[src/rtl/wt_dec.sv]
// Decimate-by-2 requantiser: keeps even samples, rounds half-up, optionally saturates, buffers in a show-ahead FIFO.
// Optional saturation is enabled by defining WT_DEC_SAT_EN; otherwise the result wraps.
module wt_dec #(
  parameter int pWIDTH = 12,
  parameter int pSHIFT = 12,
  parameter int pDEPTH = 4
) (
  input  logic                  iclk,
  input  logic                  irst_n,
  input  logic                  iclk_ena,
  input  logic                  iena,
  input  logic                  isync,
  input  logic [2*pWIDTH-1:0]   idat,
  input  logic                  ordy,
  output logic                  oena,
  output logic [pWIDTH-1:0]     odat,
  output logic                  osat,
  output logic                  oovf
);

  localparam int AW = $clog2(pDEPTH);
  localparam int SW = 2*pWIDTH + 1;
  localparam logic signed [SW-1:0] RND = SW'(1) << (pSHIFT - 1);

  logic                  phase;
  logic                  take;
  logic                  keep;
  logic signed [SW-1:0]  sum;
  logic signed [SW-1:0]  r;
  logic [pWIDTH-1:0]     q;
  logic                  s1_vld;
  logic [pWIDTH-1:0]     s1_dat;

  logic [pWIDTH-1:0]     mem [pDEPTH];
  logic [AW:0]           wp;
  logic [AW:0]           rp;
  logic                  empty;
  logic                  full;
  logic                  pop;
  logic                  wr_ok;

  assign take = iclk_ena & iena;
  assign keep = take & (~phase | isync);

  // Sign-extend one bit so the rounding add can never overflow.
  assign sum = $signed({idat[2*pWIDTH-1], idat}) + RND;
  assign r   = sum >>> pSHIFT;

`ifdef WT_DEC_SAT_EN
  localparam logic signed [SW-1:0] SMAX = {{(pWIDTH+2){1'b0}}, {(pWIDTH-1){1'b1}}};
  localparam logic signed [SW-1:0] SMIN = {{(pWIDTH+2){1'b1}}, {(pWIDTH-1){1'b0}}};

  logic q_sat;
  logic s1_sat;
  logic unused_bits;

  assign unused_bits = ^sum[pSHIFT-1:0];

  always_comb begin
    q     = r[pWIDTH-1:0];
    q_sat = 1'b0;
    if (r > SMAX) begin
      q     = {1'b0, {(pWIDTH-1){1'b1}}};
      q_sat = 1'b1;
    end else if (r < SMIN) begin
      q     = {1'b1, {(pWIDTH-1){1'b0}}};
      q_sat = 1'b1;
    end
  end

  always_ff @(posedge iclk or negedge irst_n) begin
    if (!irst_n) begin
      s1_sat <= 1'b0;
      osat   <= 1'b0;
    end else begin
      if (keep) s1_sat <= q_sat;
      // Flag follows the write attempt, whether or not the FIFO accepts it.
      osat <= s1_vld & s1_sat;
    end
  end
`else
  logic unused_bits;

  assign unused_bits = ^{sum[pSHIFT-1:0], r[SW-1:pWIDTH]};
  assign q           = r[pWIDTH-1:0];
  assign osat        = 1'b0;
`endif

  always_ff @(posedge iclk or negedge irst_n) begin
    if (!irst_n) begin
      phase  <= 1'b0;
      s1_vld <= 1'b0;
      s1_dat <= '0;
    end else begin
      s1_vld <= keep;
      if (take) phase <= isync | ~phase;
      if (keep) s1_dat <= q;
    end
  end

  assign empty = (wp == rp);
  assign full  = (wp[AW] != rp[AW]) && (wp[AW-1:0] == rp[AW-1:0]);
  assign oena  = ~empty;
  assign pop   = oena & ordy;
  // When full, the slot at wp is the head being popped this cycle, so overwriting it is safe.
  assign wr_ok = s1_vld & (~full | pop);
  assign odat  = mem[rp[AW-1:0]];

  always_ff @(posedge iclk or negedge irst_n) begin
    if (!irst_n) begin
      wp   <= '0;
      rp   <= '0;
      oovf <= 1'b0;
      for (int unsigned i = 0; i < pDEPTH; i++) mem[i] <= '0;
    end else begin
      if (wr_ok) begin
        mem[wp[AW-1:0]] <= s1_dat;
        wp              <= wp + 1'b1;
      end
      if (pop) rp <= rp + 1'b1;
      if (s1_vld & full & ~pop) oovf <= 1'b1;
    end
  end

endmodule

[config.mk]
export PLATFORM = asap7
export DESIGN_NAME = wt_dec
export DESIGN_NICKNAME = d
export VERILOG_FILES = /design/src/rtl/wt_dec.sv
export SDC_FILE = /design/constraint.sdc
export NUM_CORES = 1
export LEC_CHECK = 0
export BUFFER_PORTS_ARGS = -buffer_cell BUFx2_ASAP7_75t_R
export CAP_MARGIN = 30
export CORE_ASPECT_RATIO = 0.7
export CORE_UTILIZATION = 59
export CORNER = BC
export CTS_BUF_LIST = BUFx4_ASAP7_75t_R BUFx8_ASAP7_75t_R BUFx16f_ASAP7_75t_R
export CTS_CLUSTER_DIAMETER = 25
export CTS_CLUSTER_SIZE = 24
export DETAILED_ROUTE_END_ITERATION = 8
export PLACE_DENSITY = 0.82
export SLEW_MARGIN = 20
export SYNTH_ARGS = -nofsm -noshare
export SYNTH_HDL_FRONTEND = slang
export SYNTH_SLANG_ARGS = --single-unit
[constraint.sdc]
# times in ps, capacitances in fF
create_clock -name iclk -period 230 [get_ports iclk]
set_input_delay 11.5 -clock iclk [delete_from_list [all_inputs] [get_ports iclk]]
set_output_delay 11.5 -clock iclk [all_outputs]
set_load 5 [all_outputs]
## Word level (Yosys, flattened, before mapping)

Cells that the tools add are included.

- Logic and storage cells: 41
- Input bits: 30
- Output and inout bits: 15
- Register bits after elaboration: 69

- $lt $le $gt $ge: 3
- Equal/unequal tests: 3
- Bitwise logic cells: 14
- Muxes and demuxes: 6
- Reduce and logical (&&, ||, !) cells: 2
- $add $sub $neg: 3

Operator list:

| kind | number |
|---|---|
| $bwmux 48 | 1 |
| $mux 12 | 3 |
| $add 24x13->24 const B | 1 |
| $bmux 12 s2 | 1 |
| $demux 12 s2 | 1 |
| $add 3x1->3 const B | 2 |
| $and 1x1->1 | 6 |
| $ge 3x3->1 const B | 2 |
| $not 2->3 | 2 |
| $not 1->1 | 4 |
| $eq 3x3->1 | 1 |
| $lt 3x1->1 const B | 1 |
| $eq 2x2->1 | 1 |
| $logic_and 1x1->1 | 2 |
| $or 1x1->1 | 2 |
| $ne 1x1->1 | 1 |

## Logic depth before layout (Yosys ltp)

Gate-level depths: netlist of the first run.

- Depth in word-level cells: 6
- Gate-level depth with buffers: 7
- Depth with buffers taken out: 5

## Least setup slack after synthesis of the first run

OpenSTA, ideal clock, no wires.

- Path kind: register -> register
- Start: register rp[0]
- End: register wp[2]
- Period minus slack after synthesis: 188.3 ps
- Cell stages (with the launch flop): 6
- Data arrival time: 173.6 ps
- Buffers on the path: 1
- Setup slack: 41.7 ps
- Library setup time: 14.7 ps
- Data required time: 215.3 ps
- Cells stage by stage: DFFASRHQNx1 -> XOR2x1 -> OR4x1 -> BUFx6f -> NAND2x2 -> XOR2x2

- Word-level cells in the longest chain between the ends: 5
- Elaborated cells between the ends (all ways): 8
- Classes of those cells: 2 x eq/ne; 5 x bitwise; 1 x reduce/logical

RTL lines:

| what | line | text |
|---|---|---|
| start: declaration | 36 | `logic [AW:0] rp;` |
| start signal: assignment | 120 | `if (pop) rp <= rp + 1'b1;` |
| $eq 3x3->1 / $eq 2x2->1 (equally long branches) | 101, 102 |  |
| $not 1->1 / $logic_and 1x1->1 (equally long branches) | 103, 102 |  |
| $and 1x1->1 / $not 1->1 (equally long branches) | 104, 106 |  |
| $or 1x1->1 * | 106 | `assign wr_ok = s1_vld & (~full \| pop);` |
| $and 1x1->1 * | 106 |  |
| end signal: assignment | 118 | `wp <= wp + 1'b1;` |
| end: declaration | 35 | `logic [AW:0] wp;` |

Mark *: on every way between the ends. The rest lies on a longest branch, timed or not.
A chain may end at the register's enable or synchronous reset.

## Worst setup path after layout of the first run

- Start: register rp[1]
- End: output port odat[7]

- Word-level cells in the longest chain between the ends: 4

RTL lines:

| what | line | text |
|---|---|---|
| $not 2->3 (implied by the code) | 107 | `assign odat = mem[rp[AW-1:0]];` |
| $bmux 12 s2 | 107 |  |
| $mux 12 (implied by the code) (2 in series) | 107 |  |
| end: declaration | 16 | `output logic [pWIDTH-1:0] odat,` |

Every way passes these cells. The select of a mux whose other input is x is not followed.

==> impl_metrics.ini, run 1 <==
[cts]
cts_made_buffers = 9
htree_levels = 3
clock_sinks = 69
clk_pin_slew_worst_paths_ps = 15
root_buffer = BUFx4
insertion_delay_ps = 45
cts_buffer_depth = 2
cts_tree = built

[grt]
grt_pass1_wl_mm = 1.64
grt_max_degree = 46
grt_usage_pct = 9.74
grt_overflow_total = 0
grt_pass1_vias = 3377

[floorplan]
start_util_pct = 60.9
ios = 45
placementRows = 29
fp.coreArea_um2 = 89.6
die_h_um = 10.0
die_w_um = 13.5
die_area_um2 = 136

[route]
wl_per_cell_um = 1.89
num_vias = 3703
drt_iter0_drc = 78
via_per_inst = 6.83
wl_mm = 1.02
drtAntennaViolNets = 0
firstDrtPassIters = 3
drc = 0

[sta]
final_max_slew_viol_count = 0
fin_crit_sh_pct = 97.9
setup_tns_ps = 0
max_freq_ghz = 4.44
hold_violations = 0
rsz0062_at_grt = no
slew-limit-headroom_pct = 68.9
report.final.setup_viol = 0
max_slew.worst_pin.slew_ps = 99.6
period_needed_ps = 225
skew_ps = 2.97

[setup_path]
slowest_stage = DFFASRHQNx1
path_delay_family = buffers and inverters
r2r_start = rp[0]
critPathCaptureType = output pin
cp.buffers_inverters = 3
crit_required_ps = 219
cp_max_fo = 18
path_class = flip-flop to output pin
reg2reg_slack_ps = 21
path_cells = BUFx6f > BUFx12f > NAND2x1 > OA211x2 > AO21x1 > BUFx2
r2r-end = mem[44]
critPathLaunchType = flip-flop
critical-path-max-stage-delay_ps = 51
crit_arrival_ps = 214
r2r_cells = 5

[place]
place_inst = 502
port-buffer-count = 32
gp_congestion = 0.566
dp_hpwl_um = 720

[finish]
area_growth_pct = 18.0
nFillCells = 448
register_area_um2 = 26.2
stdcell_count = 542
n_antenna_cell = 0
final_core_util_pct = 71.9
nets = 510
drive_gt1_share_pct = 32.9
multi_input_area_um2 = 25.1

[synth]
synth_cell_types = 26
synth_top_area_share_pct = 47.9
yosys.area.top_type = DFFASRHQNx1
seq_area_frac_synth_pct = 47.9
synth.most_common_cell = DFFASRHQNx1
synth_seq_cells = 69
ys.flop_type = DFFASRHQNx1
async_flop_share_pct = 100
ys_top_cells_by_area = DFFASRHQNx1 (48%), AOI21x1 (12%), AND3x1 (6.7%)
synth_warnings = 1
synth_area_um2 = 54.6
synthTopCellsByCount = DFFASRHQNx1 (69), AOI21x1 (57), AND3x1 (42), OA21x2 (26), INVx1 (21)
postSynthAreaPerCell_um2 = 0.154
syn_inst = 355

[power_and_ir_drop]
leakage_nw = 33.6
swShare_pct = 39.0
power.density_nw_per_um2 = 37600
clockPowerShare_pct = 13.2
power_frac_seq_pct = 37.8
ir_drop_v = 0.00799
p_total_mw = 2.42
pwr-share-comb_pct = 49.0
p_sw_mw = 0.943
internal_power_mw = 1.48

[outcome]
status = finished clean

[run]
maxCapViolCount = 0

[hold_path]
hold_class = input pin to asynchronous set/reset pin
[what timing repair did]
action | in CTS | in global routing
endpoints found under the setup margin | 12 | 12
pin swaps | 0 | 0
endpoints found under the hold margin | 38 | 0
gates resized for setup | 2 | 2
hold buffers | 23 | 0
cloned | 0 | 1
setup buffers | 0 | 1
[sequential cells by signal, summed over array words and instances, names as in the netlist]
signal,count
mem,48
oovf,1
s1_vld,1
rp,3
s1_dat,12
wp,3
phase,1
[stage by stage]
stage	setup slack, ps	area (um2)	hold slack, ps
final	4.73	64.4	0.546
after floorplan	41.7	57.6	-5.40
after global placement	22.7	60.7	25.3
after CTS	1.61	64.1	0.116
after global routing	2.55	64.4	1.13
after detailed placement	21.1	60.7	25.5
[worst reg2reg max path: stages (launching register included)]
cell	delay, ps
DFFASRHQNx1	56
XOR2x1	25
OR4x1	37
BUFx3	29
NAND2x2	42
AOI21x1	14
[cells in the final DEF (no fill, tap or decap), types with 3 or more instances in the layout]
master,Yosys,routed
AND2x2,3,3
OR2x2,12,12
BUFx4,0,11
AND3x1,42,42
AND4x1,6,6
OA211x2,12,12
NAND2x1,20,20
BUFx3,1,13
NAND2x2,3,3
XOR2x2,10,10
NOR2x1,7,7
INVx1,21,20
XNOR2x2,5,5
AO21x1,13,13
OR3x1,3,3
BUFx8,0,3
OA21x2,26,26
OAI21x1,13,13
DFFASRHQNx1,69,69
TIEHIx1,1,69
BUFx2,19,56
AOI21x1,57,57
[cell type report]
type                            count  area share (%)
Sequential cell                    69            40.6
Multi-Input combinational cell    237            39.0
Timing Repair Buffer               72            8.96
Tie cell                           70            4.75
Tap cell                           58            2.63
Clock buffer                       14            2.56
Inverter                           21            1.45
Clock inverter                      1          0.0905
[layer usage]
| layer | wire length (um) | vias up | track usage [%] | part of all wire [%] |
|---|---|---|---|---|
| M1 | - | 1392 | - | - |
| M2 | 355 | 2041 | 23.3 | 35 |
| M3 | 508 | 251 | 19.1 | 50 |
| M4 | 140 | 19 | 2.91 | 14 |
| M5 | 21 | 0 | 2.44 | 2.1 |
| M6 | 0 | 0 | 0 | 0 |
| M7 | 0 | - | 0 | 0 |
[logic make-up after synthesis]
| kind of cell | count (synthesis) | synth area share [%] |
|---|---|---|
| flip-flops | 69 | 47.9 |
| buffers and inverters | 47 | 5.98 |
| other | 2 | 0.160 |
| XOR/XNOR | 17 | 5.05 |
| AO/OA/AOI/OAI | 121 | 24.5 |
| AND/OR/NAND/NOR | 99 | 16.5 |
[power groups by stage]
stage                     Combinational [mW]  Sequential [mW]  Clock [mW]
final                                   1.19            0.915       0.319
after global placement                  1.14            0.921           0
after CTS                               1.16            0.915       0.321
after detailed placement                1.15            0.927           0
after floorplan                        0.981            0.901           0
after global routing                    1.23            0.924       0.330
[how the worst max path moves through the flow]
stage / start / endpoint / slack (ps) / depth (start not counted)
5_1_grt: rp[1] / odat[7] / 3 / 6
3_3_place_gp: rp[0] / mem[34] / 23 / 5
6_report: rp[1] / odat[7] / 5 / 6
2_1_floorplan: rp[0] / wp[2] / 42 / 5
3_5_place_dp: rp[0] / mem[25] / 21 / 5
4_1_cts: rp[1] / odat[7] / 2 / 6
(Power assumes the default switching activity.)
==> run 2: changes to the inputs <==
Settings changed: ABC_AREA set to 1, CORE_UTILIZATION 59 to 60.
==> run 2 against run 1 <==
Combinational power up 16%. Non-clock buffer count up 15. Sequential cell count unchanged. Sequential power down 15%. Wire length up 13%. Global-route usage up 0.056 points. Critical endpoint is now odat[11]. Largest power group unchanged.
==> impl_metrics.ini, run 2 <==
[outcome]
status = finished clean

[sta]
slew-limit-headroom_pct = 65.4
period_needed_ps = 229
setup_tns_ps = 0
fin_crit_sh_pct = 99.7
hold_ws_ps = 1.87
max_slew.worst_pin.slew_ps = 111
max_freq_ghz = 4.36
hold_violations = 0
setup_slack_ps = 0.802
skew_ps = 3.02
final_max_slew_viol_count = 0
report.final.setup_viol = 0

[grt]
grt_max_degree = 32
grt_usage_pct = 9.79
grt_pass1_wl_mm = 1.88
grt_pass1_vias = 3952
grt_overflow_total = 0

[synth]
yosys.area.top_type = DFFASRHQNx1
synth_warnings = 1
synth_seq_cells = 69
ys_top_cells_by_area = DFFASRHQNx1 (41%), NAND3x1 (12%), NAND2x1 (12%)
synth_top_area_share_pct = 41.0
async_flop_share_pct = 100
synth.most_common_cell = NAND2x1
seq_area_frac_synth_pct = 41.0
postSynthAreaPerCell_um2 = 0.142
ys.flop_type = DFFASRHQNx1
syn_inst = 449
synth_cell_types = 27
synthTopCellsByCount = NAND2x1 (87), DFFASRHQNx1 (69), INVx1 (64), NAND3x1 (49), AO21x1 (44)
synth_area_um2 = 63.8

[cts]
htree_levels = 3
cts_made_buffers = 9
insertion_delay_ps = 47
cts_tree = built
clk_pin_slew_worst_paths_ps = 17
cts_buffer_depth = 2
root_buffer = BUFx4
clock_sinks = 69

[finish]
nFillCells = 512
stdcell_count = 655
final_core_util_pct = 73.1
area_growth_pct = 17.6
fin_area_um2 = 75.0
final_common_cell = NAND2x1
register_area_um2 = 26.2
multi_input_area_um2 = 32.4
layout_common_cells = NAND2x1 (87), DFFASRHQNx1 (69), TIEHIx1 (69), INVx1 (64), BUFx2 (61)
largest_reg_flops = 48
regMostFlops = mem
n_antenna_cell = 0
drive_gt1_share_pct = 23.4
nets = 620
top_regs = mem (48), s1_dat (12)

[run]
maxCapViolCount = 0

[floorplan]
start_util_pct = 62.2
die_area_um2 = 152
die_h_um = 10.6
die_w_um = 14.3
fp.coreArea_um2 = 103
placementRows = 31
ios = 45

[route]
wl_mm = 1.16
wl_per_cell_um = 1.76
via_per_inst = 6.49
drt_iter0_drc = 82
drtAntennaViolNets = 0
firstDrtPassIters = 4
drc = 0
num_vias = 4249

[power_and_ir_drop]
power.density_nw_per_um2 = 33100
leakage_nw = 37.8
p_total_mw = 2.48
ir_drop_v = 0.00742

[setup_path]
crit_required_ps = 219
critPathLaunchType = flip-flop
path_class = flip-flop to output pin
crit_arrival_ps = 218
critPathCaptureType = output pin
cp_max_fo = 29

[place]
pre_cts_ws_ps = 21.3
gp_congestion = 0.513
port-buffer-count = 32
dp_hpwl_um = 780
placed_area_um2 = 70.2
place_inst = 603

[hold_path]
hold_class = input pin to flip-flop
==> run 2: cell types whose count changed after synthesis, moves of 18 or more <==
cell / delta
AND3x1: -41
AO21x1: +31
AOI21x1: -50
INVx1: +43
NAND2x1: +67
NAND2x2: +18
NAND3x1: +49
NOR2x1: +28
OA21x2: -25
==> run 2: worst max-delay path, cell delays in order (launching register included) <==
cell         delay [ps]
DFFASRHQNx1          47
BUFx10               26
AND2x4               27
AO22x1               23
AO21x1               16
BUFx2                19
==> run 2: power by group <==
group          internal (mW)  total (mW)  switching, mW  leakage (nW)
Sequential             0.687       0.775         0.0888          7.86
Combinational          0.538        1.38          0.846          28.6
Clock                  0.172       0.325          0.153          1.33
Total                   1.40        2.48           1.09          37.8
==> run 2: kinds of logic (layout without fill, tap and decap cells) <==
kind of cell           Yosys count  in the layout  share of synthesized area, %
XOR/XNOR                        11             11                          2.79
other                            2             70                         0.137
AO/OA/AOI/OAI                   76             76                          12.2
flip-flops                      69             69                          41.0
buffers and inverters           90            165                          8.41
AND/OR/NAND/NOR                201            202                          35.4
==> run 2: path summary, 6_finish.rpt <==
kind	to	slack [ps]	cells after the start	startpoint
worst min-delay path	s1_dat[3]	2	4	idat[15]
max in group asynchronous	mem[3]	170	5	irst_n
worst min register to register	oovf	39	1	s1_vld
min in group asynchronous	mem[39]	11	5	irst_n
worst max register to register	mem[42]	12	8	rp[0]
worst max-delay path	odat[11]	0.8	5	rp[0]
==> run 2: routing by layer <==
layer / vias up / GRT usage (%) / part of all wire, % / wire length, um
M3: 244 / 20.2 / 51 / 586
M7: - / 0 / 0 / 0
M2: 2357 / 21.3 / 36 / 418
M1: 1612 / - / - / -
M6: 0 / 0 / 0 / 0
M4: 36 / 3.85 / 11 / 128
M5: 0 / 2.31 / 2.0 / 23
==> run 2: layout make-up <==
cell class | instances | area share, %
multi-input cells | 289 | 43.2
inverters | 64 | 3.73
clock inverters | 1 | 0.0777
tie cells | 70 | 4.08
flip-flops and latches | 69 | 34.9
well taps | 62 | 2.41
clock buffers | 13 | 2.16
repair buffers | 87 | 9.50
==> run 2: timing repair <==
action	in CTS	in global routing
pin swaps	0	2
gates resized for setup	5	1
hold buffers	29	0
cloned	0	1
endpoints found under the hold margin	45	0
setup buffers	1	7
endpoints found under the setup margin	12	12
==> run 3: changes to the inputs <==
--- a/config.mk
+++ b/config.mk
@@ -11,3 +11,3 @@
 export CORE_ASPECT_RATIO = 0.7
-export CORE_UTILIZATION = 60
+export CORE_UTILIZATION = 48
 export CORNER = BC
@@ -17,3 +17,3 @@
 export DETAILED_ROUTE_END_ITERATION = 8
-export PLACE_DENSITY = 0.82
+export PLACE_DENSITY = 0.68
 export SLEW_MARGIN = 20
==> constraint.sdc (replaced) <==
# times in ps, capacitances in fF
create_clock -name iclk -period 230 [get_ports iclk]
set_input_delay 69 -clock iclk [delete_from_list [all_inputs] [get_ports iclk]]
set_output_delay 69 -clock iclk [all_outputs]
set_load 5 [all_outputs]
==> run 3 against run 2 <==
The run now ends with negative setup slack unresolved. Setup slack worse by 35 ps. Count of clock-buffer cells in the layout down 3. Non-clock buffer count down 10. Design area up 1.1%. Core utilization down 15 points. Cell count down 0.31%. Critical endpoint is now odat[4]. Highest routed layer unchanged.
==> impl_metrics.ini, run 3 (synthesis results as in run 2) <==
[outcome]
status = finished with violations
violations = negative setup slack

[finish]
final_common_cell = NAND2x1
top_regs = mem (48), s1_dat (12)
stdcell_count = 653
nFillCells = 707
area_growth_pct = 18.9
final_core_util_pct = 58.5
nets = 609
drive_gt1_share_pct = 23.0
layout_common_cells = NAND2x1 (86), DFFASRHQNx1 (69), TIEHIx1 (69), INVx1 (64), NAND3x1 (49)
largest_reg_flops = 48
n_antenna_cell = 0
regMostFlops = mem

[floorplan]
start_util_pct = 49.2
die_w_um = 15.8
die_area_um2 = 184
die_h_um = 11.6
fp.coreArea_um2 = 130
placementRows = 35
ios = 45

[grt]
grt_overflow_total = 0
grt_max_degree = 44
grt_usage_pct = 7.90
grt_pass1_vias = 3718
grt_pass1_wl_mm = 1.83

[sta]
fin_crit_sh_pct = 115
hold_violations = 0
rsz0062_at_grt = yes
skew_ps = 2.64
report.final.setup_viol = 64
max_freq_ghz = 3.78
period_needed_ps = 264
final_max_slew_viol_count = 0
setup_slack_ps = -34.2
setup_tns_ps = -993
max_slew.worst_pin.slew_ps = 102
slew-limit-headroom_pct = 68.1

[cts]
clock_sinks = 69
cts_tree = built
clk_pin_slew_worst_paths_ps = 17
cts_buffer_depth = 2
root_buffer = BUFx4
insertion_delay_ps = 46
cts_made_buffers = 9
htree_levels = 3

[setup_path]
critPathCaptureType = output pin
path_delay_family = buffers and inverters
critPathLaunchType = flip-flop
crit_required_ps = 161
critical-path-max-stage-delay_ps = 48
cp_max_fo = 5
cpMostUsedCell = BUFx3
slowest_stage = DFFASRHQNx1
path_class = flip-flop to output pin
crit_arrival_ps = 195
path_cells = BUFx3 > NOR2x2 > BUFx6f > AO22x2 > AO21x1 > BUFx3
cp.buffers_inverters = 3

[place]
gp_congestion = 0.532
dp_hpwl_um = 791
port-buffer-count = 32
place_inst = 619

[hold_path]
hold_class = input pin to asynchronous set/reset pin

[run]
maxCapViolCount = 0

[route]
drtAntennaViolNets = 0
via_per_inst = 6.15
drt_iter0_drc = 86
firstDrtPassIters = 3
num_vias = 4019
wl_mm = 1.15
drc = 0
wl_per_cell_um = 1.76

[power_and_ir_drop]
p_total_mw = 2.52
ir_drop_v = 0.00840
power.density_nw_per_um2 = 33200
leakage_nw = 40.1
-- run 3: changes by cell type in the layout (fill, tap and decap cells not counted), sizes merged --
cell / previous run / this run
BUF: 100 / 87
INV: 65 / 69
NOR2: 37 / 36
-- run 3: power breakdown --
part | leakage, nW | internal (mW) | switching, mW
registers | 7.86 | 0.686 | 0.0874
logic | 31.2 | 0.606 | 0.858
clock network | 1.03 | 0.121 | 0.161
-- run 3: worst reg2reg max path, stage delays in order, from the launching register on --
cell,delay [ps]
DFFASRHQNx1,48
BUFx3,20
BUFx3,18
XOR2x1,22
NOR2x2,10
BUFx3,16
AOI21x1,20
BUFx6f,25
NAND2x2,17
BUFx6f,21
NAND2x2,11
NAND2x2,7
-- run 3: area by class of cell --
cell class,count,area (um2),area share (%)
flip-flops and latches,69,26.2,34.5
repair buffers,77,7.95,10.5
tie cells,70,3.06,4.04
clock buffers,10,1.09,1.44
multi-input cells,288,32.4,42.7
inverters,64,2.80,3.69
well taps,70,2.04,2.69
clock inverters,5,0.321,0.423
-- run 3: final timing paths --
check	from	slack, ps	depth (start not counted)	end
setup / recovery	rp[1]	-34	6	odat[4]
hold / removal	irst_n	33	2	mem[0]
setup reg to reg	rp[1]	-20	11	mem[41]
hold reg to reg	oovf	37	1	oovf
max in group asynchronous	irst_n	171	2	s1_dat[8]
min in group iclk	idat[16]	37	3	s1_dat[4]
-- run 3: what timing repair did --
item | 4_1_cts | 5_1_grt
setup endpoints to repair | 13 | 61
setup buffers | 4 | 9
resized for setup | 24 | 16
pin swaps | 2 | 3
cloned | 2 | 4
hold buffers | 0 | 0
-- run 3: per-stage QoR --
step | hold slack, ps | instance area (um2) | worst slack (ps)
5_1_grt | 33.5 | 75.8 | -40.6
2_1_floorplan | 35.9 | 66.8 | 4.73
3_5_place_dp | 38.5 | 71.4 | 6.04
4_1_cts | 35.7 | 74.1 | -33.6
6_report | 33.5 | 75.8 | -34.2
3_3_place_gp | 37.4 | 71.4 | 7.36
-- run 3: per-layer routing --
metal | routed length (um) | vias up | GRT usage, % | share of wire, %
M1 | - | 1591 | - | -
M2 | 486 | 2245 | 19.0 | 42
M3 | 543 | 165 | 15.3 | 47
M4 | 98 | 18 | 2.48 | 8.5
M5 | 22 | 0 | 1.98 | 1.9
M6 | 0 | 0 | 0 | 0
M7 | 0 | - | 0 | 0
